--- src/rtl/note_lut_arb.sv ---
// Round-robin arbiter that time-shares one note2cnt lookup table among NV voices.
// One lookup at a time: IDLE -> LOOKUP (LAT+1 cycles) -> DONE (ack pulse) -> IDLE.
module note_lut_arb #(
  parameter int NV  = 4,
  parameter int BW  = 16,
  parameter int LAT = 1
) (
  input  logic               clk_i,
  input  logic               nrst_i,
  input  logic [NV-1:0]      req_i,
  input  logic [NV*8-1:0]    note_i,
  output logic [NV-1:0]      ack_o,
  output logic [NV*BW-1:0]   halfCntPeriod_o,
  output logic [NV-1:0]      valid_o,
  output logic [7:0]         lut_note_o,
  input  logic [BW-1:0]      lut_halfCntPeriod_i,
  output logic               busy_o
);

  localparam int          IW      = $clog2(NV);
  localparam int unsigned NVU     = NV;
  localparam logic [2:0]  LAT_CNT = 3'(LAT);

  typedef enum logic [1:0] {
    IDLE,
    LOOKUP,
    DONE
  } state_t;

  state_t        state, state_nxt;
  logic [IW-1:0] last_grant;
  logic [IW-1:0] winner;
  logic [IW-1:0] rr_pick;
  logic [IW-1:0] cand;
  logic          rr_found;
  logic [2:0]    wait_cnt;
  logic          grant;
  logic          finish;

  logic [7:0]    notes [NV];
  logic [BW-1:0] slot  [NV];

  for (genvar g = 0; g < NV; g++) begin : g_unpack
    assign notes[g]                      = note_i[8*g +: 8];
    assign halfCntPeriod_o[BW*g +: BW]   = slot[g];
  end

  // First requester at or after last_grant+1, wrapping modulo NV.
  always_comb begin
    rr_pick  = '0;
    rr_found = 1'b0;
    cand     = '0;
    for (int unsigned k = 1; k <= NVU; k++) begin
      cand = IW'((32'(last_grant) + k) % NVU);
      if (!rr_found && req_i[cand]) begin
        rr_pick  = cand;
        rr_found = 1'b1;
      end
    end
  end

  assign grant  = (state == IDLE) && (|req_i);
  assign finish = (state == LOOKUP) && (wait_cnt == LAT_CNT);
  assign busy_o = (state != IDLE);

  always_ff @(posedge clk_i) begin
    if (!nrst_i) begin
      state <= IDLE;
    end else begin
      state <= state_nxt;
    end
  end

  always_comb begin
    state_nxt = state;
    unique case (state)
      IDLE:    if (|req_i) state_nxt = LOOKUP;
      LOOKUP:  if (wait_cnt == LAT_CNT) state_nxt = DONE;
      DONE:    state_nxt = IDLE;
      default: state_nxt = IDLE;
    endcase
  end

  // lut_note_o only loads at a grant edge, so the shared LUT input never glitches.
  always_ff @(posedge clk_i) begin
    if (!nrst_i) begin
      ack_o      <= '0;
      valid_o    <= '0;
      lut_note_o <= '0;
      last_grant <= IW'(NV - 1);
      winner     <= '0;
      wait_cnt   <= '0;
      for (int unsigned v = 0; v < NVU; v++) begin
        slot[v] <= '0;
      end
    end else begin
      ack_o <= '0;
      if (grant) begin
        winner     <= rr_pick;
        last_grant <= rr_pick;
        lut_note_o <= notes[rr_pick];
        wait_cnt   <= '0;
      end else if (state == LOOKUP) begin
        if (finish) begin
          slot[winner]    <= lut_halfCntPeriod_i;
          valid_o[winner] <= 1'b1;
          ack_o[winner]   <= 1'b1;
        end else begin
          wait_cnt <= wait_cnt + 3'd1;
        end
      end
    end
  end

endmodule
--- config.mk ---
export PLATFORM = asap7
export DESIGN_NAME = note_lut_arb
export DESIGN_NICKNAME = d
export VERILOG_FILES = /design/src/rtl/note_lut_arb.sv
export SDC_FILE = /design/constraint.sdc
export NUM_CORES = 1
export LEC_CHECK = 0
export BUFFER_PORTS_ARGS = -buffer_cell BUFx2_ASAP7_75t_R
export CELL_PAD_IN_SITES_DETAIL_PLACEMENT = 1
export CELL_PAD_IN_SITES_GLOBAL_PLACEMENT = 2
export CORE_MARGIN = 1
export CORE_UTILIZATION = 26
export CORNER = BC
export CTS_CLUSTER_DIAMETER = 50
export DETAILED_ROUTE_END_ITERATION = 16
export PLACE_DENSITY = 0.65
export SLEW_MARGIN = 30
export SYNTH_ARGS = -nofsm -noshare
export SYNTH_HDL_FRONTEND = slang
export SYNTH_SLANG_ARGS = --single-unit
export TNS_END_PERCENT = 20
--- constraint.sdc ---
# times in ps, capacitances in fF
create_clock -name clk_i -period 500 [get_ports clk_i]
set_clock_uncertainty 5 [all_clocks]
set_input_delay 100 -clock clk_i [delete_from_list [all_inputs] [get_ports clk_i]]
set_output_delay 100 -clock clk_i [all_outputs]
set_load 2 [all_outputs]
# Word-level counts from Yosys, hierarchy flattened
# Memories as Yosys holds them, arrays and structs flattened.
# Index checks and enable logic that the tools add are counted.
# totals
ff_bits	25
latchBits	0
ram_bits	64
mem_bits_ro	0
input_bits	54
out_inout_bits	81
wordCells	80
n_memories	1
# classes
addsub	5
mul	0
div_mod_pow	0
magnitude_cmp	7
eq_ne	4
shift	0
mux	32
bitwise	6
reduce_logical	18
# mem_list
name	depth	word_bits	rd	rd_clocked_by_memory_dff	wr	line	text
slot	4	16	4	0	4	41	logic [BW-1:0] slot [NV];
# ops
operator	n
binary-select mux 8 bit (select 2 bit)	1
two-way mux 16 bit	1
two-way mux 8 bit	2
OR reduction 16 bit	1
less-than comparator 2 x 3 -> 1 bit, second input constant	5
two-way mux 1 bit	15
two-way mux 2 bit	7
binary-select mux 1 bit (select 2 bit)	4
OR reduction 4 bit	2
logical AND 1 bit	6
adder 2 x 1 -> 2 bit, second input constant	2
adder 2 bit, second input constant	2
inequality test 2 x 1 -> 1 bit, second input constant	2
inverter 1 bit	4
OR 4 bit	1
case mux 2 bit (2 select lines)	1
AND reduction 2 bit	2
adder 3 x 1 -> 3 bit, second input constant	1
equality test 3 x 1 -> 1 bit, second input constant	1
>= comparator 3 bit, second input constant	1
logical NOT 1 bit	3
inverter 2 -> 3 bit	1
AND reduction 3 bit	1
demux 1 bit (select 2 bit)	1
5 further kinds	5

# Longest topological paths before layout
# Gate-level depths: netlist of the first run.
# logic_depth
word_depth	17
ltp_mapped	7
ltp_nobuf	5

# Worst setup path after synthesis of the first run
# Ideal clock, no wire load.
# synth_path
path_kind	input to register
startpoint	input port req_i[1]
endpoint	register lut_note_o[6]
setup_time_ps	15.2
t_arrival_ps	238.8
slack_ps	241.0
stages	6
path_buffers	2
cell_sequence	BUFx3 > AOI221x1 > OAI21x1 > BUFx3 > AO211x2 > OA211x2
# synth_between
elab_chain_len	16
# synth_rtl
item	line	text
start: declaration	10	input logic [NV-1:0] req_i,
binary-select mux 1 bit (select 2 bit)	55	if (!rr_found && req_i[cand]) begin
two-way mux 1 bit (not written as such)	55	
two-way mux 1 bit	55	
logical NOT 1 bit	55	
logical AND 1 bit	55	
two-way mux 1 bit	55	
logical NOT 1 bit	55	
logical AND 1 bit	55	
two-way mux 1 bit	55	
logical NOT 1 bit	55	
logical AND 1 bit	55	
two-way mux 2 bit	55	
inverter 2 -> 3 bit (not written as such)	101	lut_note_o <= notes[rr_pick];
binary-select mux 8 bit (select 2 bit)	101	
two-way mux 8 bit (not written as such) (2 in series)	101	
end signal: assignment	101	
end: declaration	15	output logic [7:0] lut_note_o,
# Several ways; a longest one is shown, not always the timed one. The select of a mux whose other input is x is not followed.
# A chain may end at the register's enable or synchronous reset.

==> results.tsv, run 1 <==
metric	value	unit
status	completed	
worst setup path category	in2reg	
dominant cells by area after synthesis	DFFHQNx1 44%, AND3x1 8.6%, OA211x2 7.7%, AO21x1 7.1%, INVx1 6.6%	
Sw Pwr	0.157	mW
cts hold-fix bufs	0	
M4 Resource Use GR	2.30	%
Sw Share	26.9	%
vias in the first global route	4356	
FF-to-FF Start	last_grant[1]	
fin. max-slew vios	0	
first-pass GRT wire length	2.27	mm
Net Count, Synth	508	
post-synth top area share	44.0	%
Register Area	26.0	µm²
fin nets	624	
P_leak	46.4	nW
multi-input logic area	25.4	µm²
DRT Pass-1 Iters	4	
TritonCTS clock tree	built	
GR Util M3	11.6	%
CP startpoint kind	primary input	
cell-by-cell trace of the critical path	BUFx2 > INVx1 > OR5x2 > OR3x1 > INVx4 > AO21x2	
grt peak-use layer	M2	
worst hold stages	2	
largest net degree at the start of global routing	68	
most common cell after layout, fill and taps aside	BUFx2	
slowest cell on the critical path	OR3x1	
total vias in the final route	4397	
PortBufs	134	
worst min path class	reg2reg	
die height	17.1	µm
Setup Fix Bufs, Post-CTS	0	
pwr/cell area	8200	mW/mm²
synth unique cells	33	
Fillers	1295	
DR vias/cell	6.42	
cell area after synthesis	58.9	µm²
Tmin final	300	ps
Largest stage delay, worst path	59	ps
share of cells above drive strength 1	45.0	%
PnR worst setup slack	200	ps
peak supply drop	0.00201	V
Synth Register Bits	89	
Rows	55	
CTS Buf Count	9	
Post-DP HPWL	1.16	mm
warnings from Yosys	1	
register area share after synthesis	44.0	%
CP max FO	21	
GRT overflow	0	
Avg Cell Area, Syn	0.130	µm²
dpl ws	142	ps
HP Start	valid_o[3]	
M2 Use GR	14.3	%
dominant synthesized flop cell	DFFHQNx1	
global-route usage over all layers	6.24	%
total negative setup slack	0	ps
Logic pwr share	15.2	%
1st-iter DRT viols	104	
leading cell types in the layout, fill and taps excluded	134 x BUFx2, 89 x INVx1, 89 x DFFHQNx1	
GPL Wtd Cong	0.541	
Crit. End Element	flop	
Initial Util	26.4	%
Clk Latency, worst-skew pair	50	ps
Worst Path Buf+Inv	3	
Pint	0.426	mW
DR WL/cell	2.16	µm
Least-Margin Pin Slew	157	ps
relative slew slack	51.0	%
ant diodes	0	
H-tree lvl count	3	
endpoints failing setup	0	
reg2reg end	lut_note_o[6]	
num ports	135	
MaxCap Viol Count	0	
TritonCTS Sinks	89	
core area	223	µm²
Worst R2R Path Depth	4	
Final Hold Fails	0	
clock root buffer	BUFx4	
post-CTS sizing	0	
clock power share	35.8	%
RSZ-0062 raised after global routing	false	
CP Data Arrival Time	336	ps
reg-to-reg setup timing slack	231	ps
Max Root-Sink Buffers	2	
Area Overhead vs Synth	20.6	%
Synth area leader	DFFHQNx1	
final antenna-violating net count	0	
Async S/R FF share, synth	0	%
max frequency	3330	MHz
part of the cycle the worst path needs	60.0	%
Top delay family on crit path	simple AND/OR/NAND/NOR gates	
Total Die Area	291	µm²
Reg power frac	49.0	%
die width	17.1	µm
Worst-path clk slew	20	ps
hold worst-path end	valid_o[3]	
drt total wl	1.48	mm
Worst Path Required	536	ps
DRC Markers	0	
synthesized instance count	454	
## registers in the layout (all words and copies together), names as in the netlist
signal / flops
last_grant: 2
state: 2
slot: 64
ack_o: 4
lut_note_o: 8
winner: 2
valid_o: 4
wait_cnt: 3
## how the worst max path moves through the flow
stage / from / depth (start not counted) / to / slack (ps)
CTS: nrst_i / 6 / slot[1][12] / 201
global route: nrst_i / 6 / slot[1][15] / 192
floorplan: req_i[1] / 6 / lut_note_o[6] / 241
finish: nrst_i / 6 / slot[2][12] / 200
global placement: nrst_i / 6 / slot[1][10] / 144
detailed placement: nrst_i / 6 / slot[1][12] / 142
## power groups by stage
stage | registers (mW) | logic (mW) | clock network (mW)
floorplan | 0.294 | 0.0704 | 0
global placement | 0.297 | 0.0892 | 0
detailed placement | 0.297 | 0.0896 | 0
CTS | 0.286 | 0.0898 | 0.213
global route | 0.286 | 0.0941 | 0.220
finish | 0.286 | 0.0885 | 0.209
## area by class of cell
| cell class | count | area share [%] |
|---|---|---|
| clock buffers | 12 | 2.56 |
| clock inverters | 4 | 0.923 |
| repair buffers | 135 | 13.9 |
| flip-flops and latches | 89 | 36.5 |
| well taps | 110 | 4.51 |
| multi-input cells | 242 | 35.7 |
| inverters | 93 | 5.93 |
## per-layer routing
metal / up-vias / wire (µm)
M7: - / 0
M6: 0 / 0
M5: 0 / 66
M4: 67 / 118
M3: 208 / 652
M2: 2363 / 644
M1: 1759 / -
## worst reg2reg max path: cells and delay by family (launching register included)
kind | cells | stage delay, ps
compound gates | 4 | 193
flops | 1 | 64
## logic make-up (layout without fill, tap and decap cells)
family                    after synthesis  in the layout  share of synthesized area (%)
DFF                                    89             89                           44.0
AOI/OAI and AO/OA                     147            147                           27.9
and+or+nand+nor                        94             94                           14.8
buffers and inverters                 123            244                           12.9
xor gates and xnor gates                1              1                          0.272
## stage by stage
| stage | cells | area [µm²] | total power, mW | hold WS (ps) | utilization, % |
|---|---|---|---|---|---|
| after floorplan | 454 | 58.9 | 0.364 | 42.9 | - |
| after global placement | 669 | 68.6 | 0.386 | 39.9 | 30.8 |
| after detailed placement | 669 | 68.6 | 0.386 | 39.8 | 30.8 |
| after CTS | 685 | 71.1 | 0.589 | 40.4 | 31.9 |
| after global routing | 685 | 71.1 | 0.601 | 42.3 | 31.9 |
| final | 685 | 71.1 | 0.583 | 40.3 | 31.9 |
## cells in the mapped netlist (all sizes together) (3+ instances only)
| cell | count |
|---|---|
| OA21 | 10 |
| AO221 | 4 |
| AND2 | 9 |
| OR2 | 4 |
| NOR2 | 6 |
| OA211 | 39 |
| OR3 | 4 |
| DFFHQN | 89 |
| NAND2 | 5 |
| INV | 93 |
| AO211 | 8 |
| AO21 | 78 |
| OAI21 | 3 |
| AND3 | 58 |
| BUF | 30 |
Note: power is estimated with default switching activity, not from simulation.
==> run 2, diff against run 1 <==
Settings changed: PLACE_DENSITY 0.65 to 0.68.
Clock period 500 ps to 275 ps, I/O delays scaled along.
==> run 2 against run 1 <==
Net effect: non-clock buffer count rose by 9; design area rose by 1.6%; sequential share of layout area fell by 0.57 points; combinational power rose by 89%; final cell count rose by 1.3%; via count rose by 0.41%.
==> results.tsv, run 2 (synthesized netlist as in run 1, its figures left out) <==
metric	value	unit	change
DRT Pass-1 Iters	4		unchanged
largest net degree at the start of global routing	68		unchanged
post-CTS sizing	0		unchanged
status	completed		
total negative setup slack	0	ps	unchanged
worst setup path category	reg2reg		
GRT overflow	0		unchanged
Crit. End Element	flop		
Tmin final	228	ps	
PnR worst setup slack	46.8	ps	-153 ps
Rows	55		unchanged
Max Root-Sink Buffers	2		unchanged
Clk Latency, worst-skew pair	50	ps	about the same
Area Overhead vs Synth	22.5	%	
max frequency	4380	MHz	
TritonCTS Sinks	89		unchanged
P_leak	47.6	nW	+2.6%
Worst-path clk slew	23	ps	+2 ps
Final Hold Fails	0		unchanged
num ports	135		unchanged
largest registers	slot: 64 flops, lut_note_o: 8 flops		
pwr/cell area	14900	mW/mm²	+82%
die width	17.1	µm	unchanged
1st-iter DRT viols	106		+1.9%
H-tree lvl count	3		unchanged
Final Power	1.08	mW	+85%
DR vias/cell	6.36		-0.89%
clock root buffer	BUFx4		
Area after DPL	69.5	µm²	+1.2%
global-route usage over all layers	6.13	%	-0.12 points
share of cells above drive strength 1	45.9	%	+0.85 points
part of the cycle the worst path needs	83.0	%	
Total Die Area	291	µm²	unchanged
Least-Margin Pin Slew	146	ps	-10.8 ps
MaxCap Viol Count	0		unchanged
design area	72.2	µm²	+1.6%
Largest register FFs	64		unchanged
dpl ws	25.9	ps	-116 ps
cts hold-fix bufs	0		unchanged
Setup Fix Bufs, Post-CTS	0		unchanged
CP startpoint kind	flop		
total vias in the final route	4415		+0.41%
ant diodes	0		unchanged
CP Data Arrival Time	271	ps	-65 ps
reg-to-reg setup timing slack	47	ps	-185 ps
core area	223	µm²	unchanged
endpoints failing setup	0		unchanged
GPL Wtd Cong	0.535		-1.1%
vias in the first global route	4367		+0.25%
Initial Util	26.4	%	unchanged
Post-DP HPWL	1.14	mm	-1.1%
first-pass GRT wire length	2.25	mm	-0.93%
PortBufs	134		unchanged
Worst Path Required	318	ps	-218 ps
Top reg by flops	slot		
worst min path class	in2reg		
peak supply drop	0.00296	V	+48%
fin nets	633		+1.4%
DR WL/cell	2.10	µm	-2.9%
die height	17.1	µm	unchanged
drt total wl	1.46	mm	-1.6%
CTS Buf Count	9		unchanged
TritonCTS clock tree	built		
DRC Markers	0		unchanged
final antenna-violating net count	0		unchanged
RSZ-0062 raised after global routing	false		
relative slew slack	54.4	%	+3.4 points
CP max FO	19		-9.5%
leading cell types in the layout, fill and taps excluded	134 x BUFx2, 89 x INVx1, 89 x DFFHQNx1		
fin. max-slew vios	0		unchanged
most common cell after layout, fill and taps aside	BUFx2		
==> run 2: cell types whose count changed in the layout (fill, tap and decap cells not counted) <==
cell          delta
CKINVDCx5p33     +1
INVx8            +1
INVx5            -1
BUFx12           -2
INVx6            -1
BUFx3            +8
INVx3            +1
BUFx6f           +1
BUFx24           +1
==> run 2: where the power goes <==
group          internal, mW  leakage, nW  switching [mW]
logic                0.0816         31.0          0.0854
registers             0.507         14.6          0.0102
clock network         0.192         2.06           0.199
==> run 2: critical path, stage by stage (launching register included) <==
cell	delay [ps]
DFFHQNx1	49
NAND2x1	11
OR5x2	49
NOR3x2	30
NOR2x1	50
AO21x1	27
==> run 2: stage by stage <==
step / util, % / cells / hold slack [ps]
6_report: 32.4 / 694 / 16.1
5_1_grt: 32.4 / 694 / 13.5
4_1_cts: 32.4 / 694 / 14.3
3_5_place_dp: 31.2 / 678 / 40.0
3_3_place_gp: 31.2 / 678 / 39.9
2_1_floorplan: - / 454 / 42.9
==> run 2: worst paths after layout <==
kind,start,to,cells past startpoint
worst min register to register,valid_o[3],valid_o[3],2
worst max register to register,wait_cnt[1],slot[3][10],5
worst max-delay path,wait_cnt[1],slot[3][10],5
worst min-delay path,lut_halfCntPeriod_i[15],slot[2][15],2
==> run 2: layout make-up <==
class / count / area (µm²)
timing repair buffer: 144 / 10.7
multi-input combinational: 242 / 25.4
clock inverter: 5 / 0.977
fill: 1301 / 151
sequential: 89 / 26.0
tap: 110 / 3.21
inverter: 93 / 4.21
clock buffer: 11 / 1.79
==> run 2: routing by layer <==
layer	global-route usage, %	vias to the layer above	routed length (µm)
M1	-	1777	-
M4	3.07	68	147
M3	11.5	219	643
M2	13.4	2351	606
M7	0	-	0
M6	0	0	0
M5	2.19	0	61
==> run 3, diff against run 2 <==
Settings changed: PLACE_DENSITY 0.68 to 0.65.
Clock period 275 ps to 230 ps, I/O delays scaled along.
==> run 3 against run 2 <==
Net effect: register-to-register slack got worse by 31 ps; sequential cell count did not move; worst setup slack got worse by 31 ps; hold slack got worse by 8.8 ps; final cell count rose by 0.29%; combinational power rose by 19%; first-iteration DRC count rose by 6.6%; critical path type unchanged; largest cell class unchanged.
==> results.tsv, run 3 (synthesized netlist as in run 1, its figures left out) <==
metric	value	unit	change
status	completed		
slowest cell on the critical path	DFFHQNx1		
Crit. End Element	flop		
hold_ws	7.29	ps	-8.83 ps
dpl ws	3.48	ps	-22.4 ps
total vias in the final route	4492		+1.7%
WL M2	636	µm	+5.0%
PnR worst setup slack	16.0	ps	-30.8 ps
share of cells above drive strength 1	46.1	%	+0.18 points
1st-iter DRT viols	113		+6.6%
routed wl M3	664	µm	+3.3%
CP Data Arrival Time	257	ps	-14 ps
design area	72.4	µm²	+0.30%
Worst Setup EP	slot[2][9]		
Worst Path Required	273	ps	-45 ps
Largest register FFs	64		unchanged
wire length on M4	120	µm	-18%
Fillers	1295		-0.46%
Crit. Startpoint	wait_cnt[1]		
Worst R2R Path Depth	6		+1
Least-Margin Pin Slew	135	ps	-11.1 ps
most common cell after layout, fill and taps aside	BUFx2		
CP max FO	16		-3
largest registers	slot: 64 flops, lut_note_o: 8 flops		
Max Root-Sink Buffers	2		unchanged
reg-to-reg setup timing slack	16	ps	-31 ps
leading cell types in the layout, fill and taps excluded	134 x BUFx2, 89 x INVx1, 89 x DFFHQNx1		
DR WL/cell	2.13	µm	+1.4%
DRT Pass-1 Iters	3		-1
Post-DP HPWL	1.16	mm	+1.1%
part of the cycle the worst path needs	93.0	%	+10 points
TritonCTS clock tree	built		
CP startpoint kind	flop		
Largest stage delay, worst path	50	ps	about the same
fin nets	635		+0.32%
peak supply drop	0.00403	V	+36%
worst setup path category	reg2reg		
MaxCap Viol Count	0		unchanged
max frequency	4670	MHz	+6.6%
CTS Buf Count	9		unchanged
Top reg by flops	slot		
TritonCTS Sinks	89		unchanged
dpl cells	680		+0.29%
DR vias/cell	6.45		+1.5%
GRT overflow	0		unchanged
FF-to-FF Start	wait_cnt[1]		
Area after DPL	69.7	µm²	+0.34%
worst min path class	in2reg		
total negative setup slack	0	ps	unchanged
global-route usage over all layers	6.12	%	about the same
final antenna-violating net count	0		unchanged
GPL Wtd Cong	0.534		-0.21%
cell-by-cell trace of the critical path	NAND2x1 > OR5x2 > OR3x1 > BUFx3 > AND3x1 > AO21x2		
Total Die Area	291	µm²	unchanged
Worst-path clk slew	23	ps	about the same
Clk Latency, worst-skew pair	49	ps	about the same
post-CTS sizing	0		unchanged
H-tree lvl count	3		unchanged
drt total wl	1.48	mm	+1.7%
Core Util, Final	32.5	%	+0.098 points
PortBufs	134		unchanged
DRC Markers	0		unchanged
num ports	135		unchanged
post-route insts no fill	696		+0.29%
cts hold-fix bufs	0		unchanged
fin. max-slew vios	0		unchanged
Initial Util	26.4	%	unchanged
endpoints failing setup	0		unchanged
Rows	55		unchanged
die height	17.1	µm	unchanged
Setup Fix Bufs, Post-CTS	0		unchanged
Area Overhead vs Synth	22.9	%	
die width	17.1	µm	unchanged
largest net degree at the start of global routing	68		unchanged
vias in the first global route	4336		-0.71%
ant diodes	0		unchanged
Final Power	1.28	mW	+19%
Tmin final	214	ps	-14.2 ps
reg2reg end	slot[2][9]		
RSZ-0062 raised after global routing	false		
P_leak	47.9	nW	+0.50%
relative slew slack	57.9	%	+3.5 points
first-pass GRT wire length	2.23	mm	-0.93%
pwr/cell area	17700	mW/mm²	+19%
core area	223	µm²	unchanged
clock root buffer	BUFx4		
Final Hold Fails	0		unchanged
==> run 3: changes by cell type in the layout (fill, tap and decap cells not counted), sizes merged <==
cell	before	now
BUF	155	158
INV	96	95
==> run 3: how the worst min path moves through the flow <==
stage | start | to | slack, ps | depth (start not counted)
after floorplan | wait_cnt[0] | wait_cnt[0] | 43 | 2
after global placement | valid_o[1] | valid_o[1] | 40 | 2
after detailed placement | slot[3][13] | slot[3][13] | 40 | 2
after CTS | lut_halfCntPeriod_i[14] | slot[2][14] | 6 | 2
after global routing | lut_halfCntPeriod_i[2] | slot[0][2] | 4 | 2
final | lut_halfCntPeriod_i[2] | slot[1][2] | 7 | 2
==> run 3: where the power goes <==
part           switching, mW  total [mW]  internal, mW  leakage, nW
Combinational          0.102       0.199        0.0976         31.3
Sequential            0.0122       0.619         0.607         14.6
Clock                  0.231       0.466         0.235         2.03
Total                  0.345        1.28         0.940         47.9
==> run 3: cell type report <==
type                            instances  area [µm²]  share of cell area (%)
Clock buffer                           12        1.91                    2.64
Clock inverter                          4       0.846                    1.17
Inverter                               93        4.21                    5.82
Multi-Input combinational cell        242        25.4                    35.0
Sequential cell                        89        26.0                    35.8
Tap cell                              110        3.21                    4.43
Timing Repair Buffer                  146        10.9                    15.1
==> run 3: worst max-delay path: cells and delay by family (launching register included) <==
| family | cells | cell delay [ps] |
|---|---|---|
| compound gates | 1 | 18 |
| buf+inv | 1 | 27 |
| flops | 1 | 50 |
| simple gates | 4 | 111 |
==> run 3: metal layers <==
layer	GRT usage [%]	share of wire [%]
M4	2.36	8.1
M5	2.41	4.2
M2	13.7	43
M6	0	0
M3	11.6	45
M7	0	0
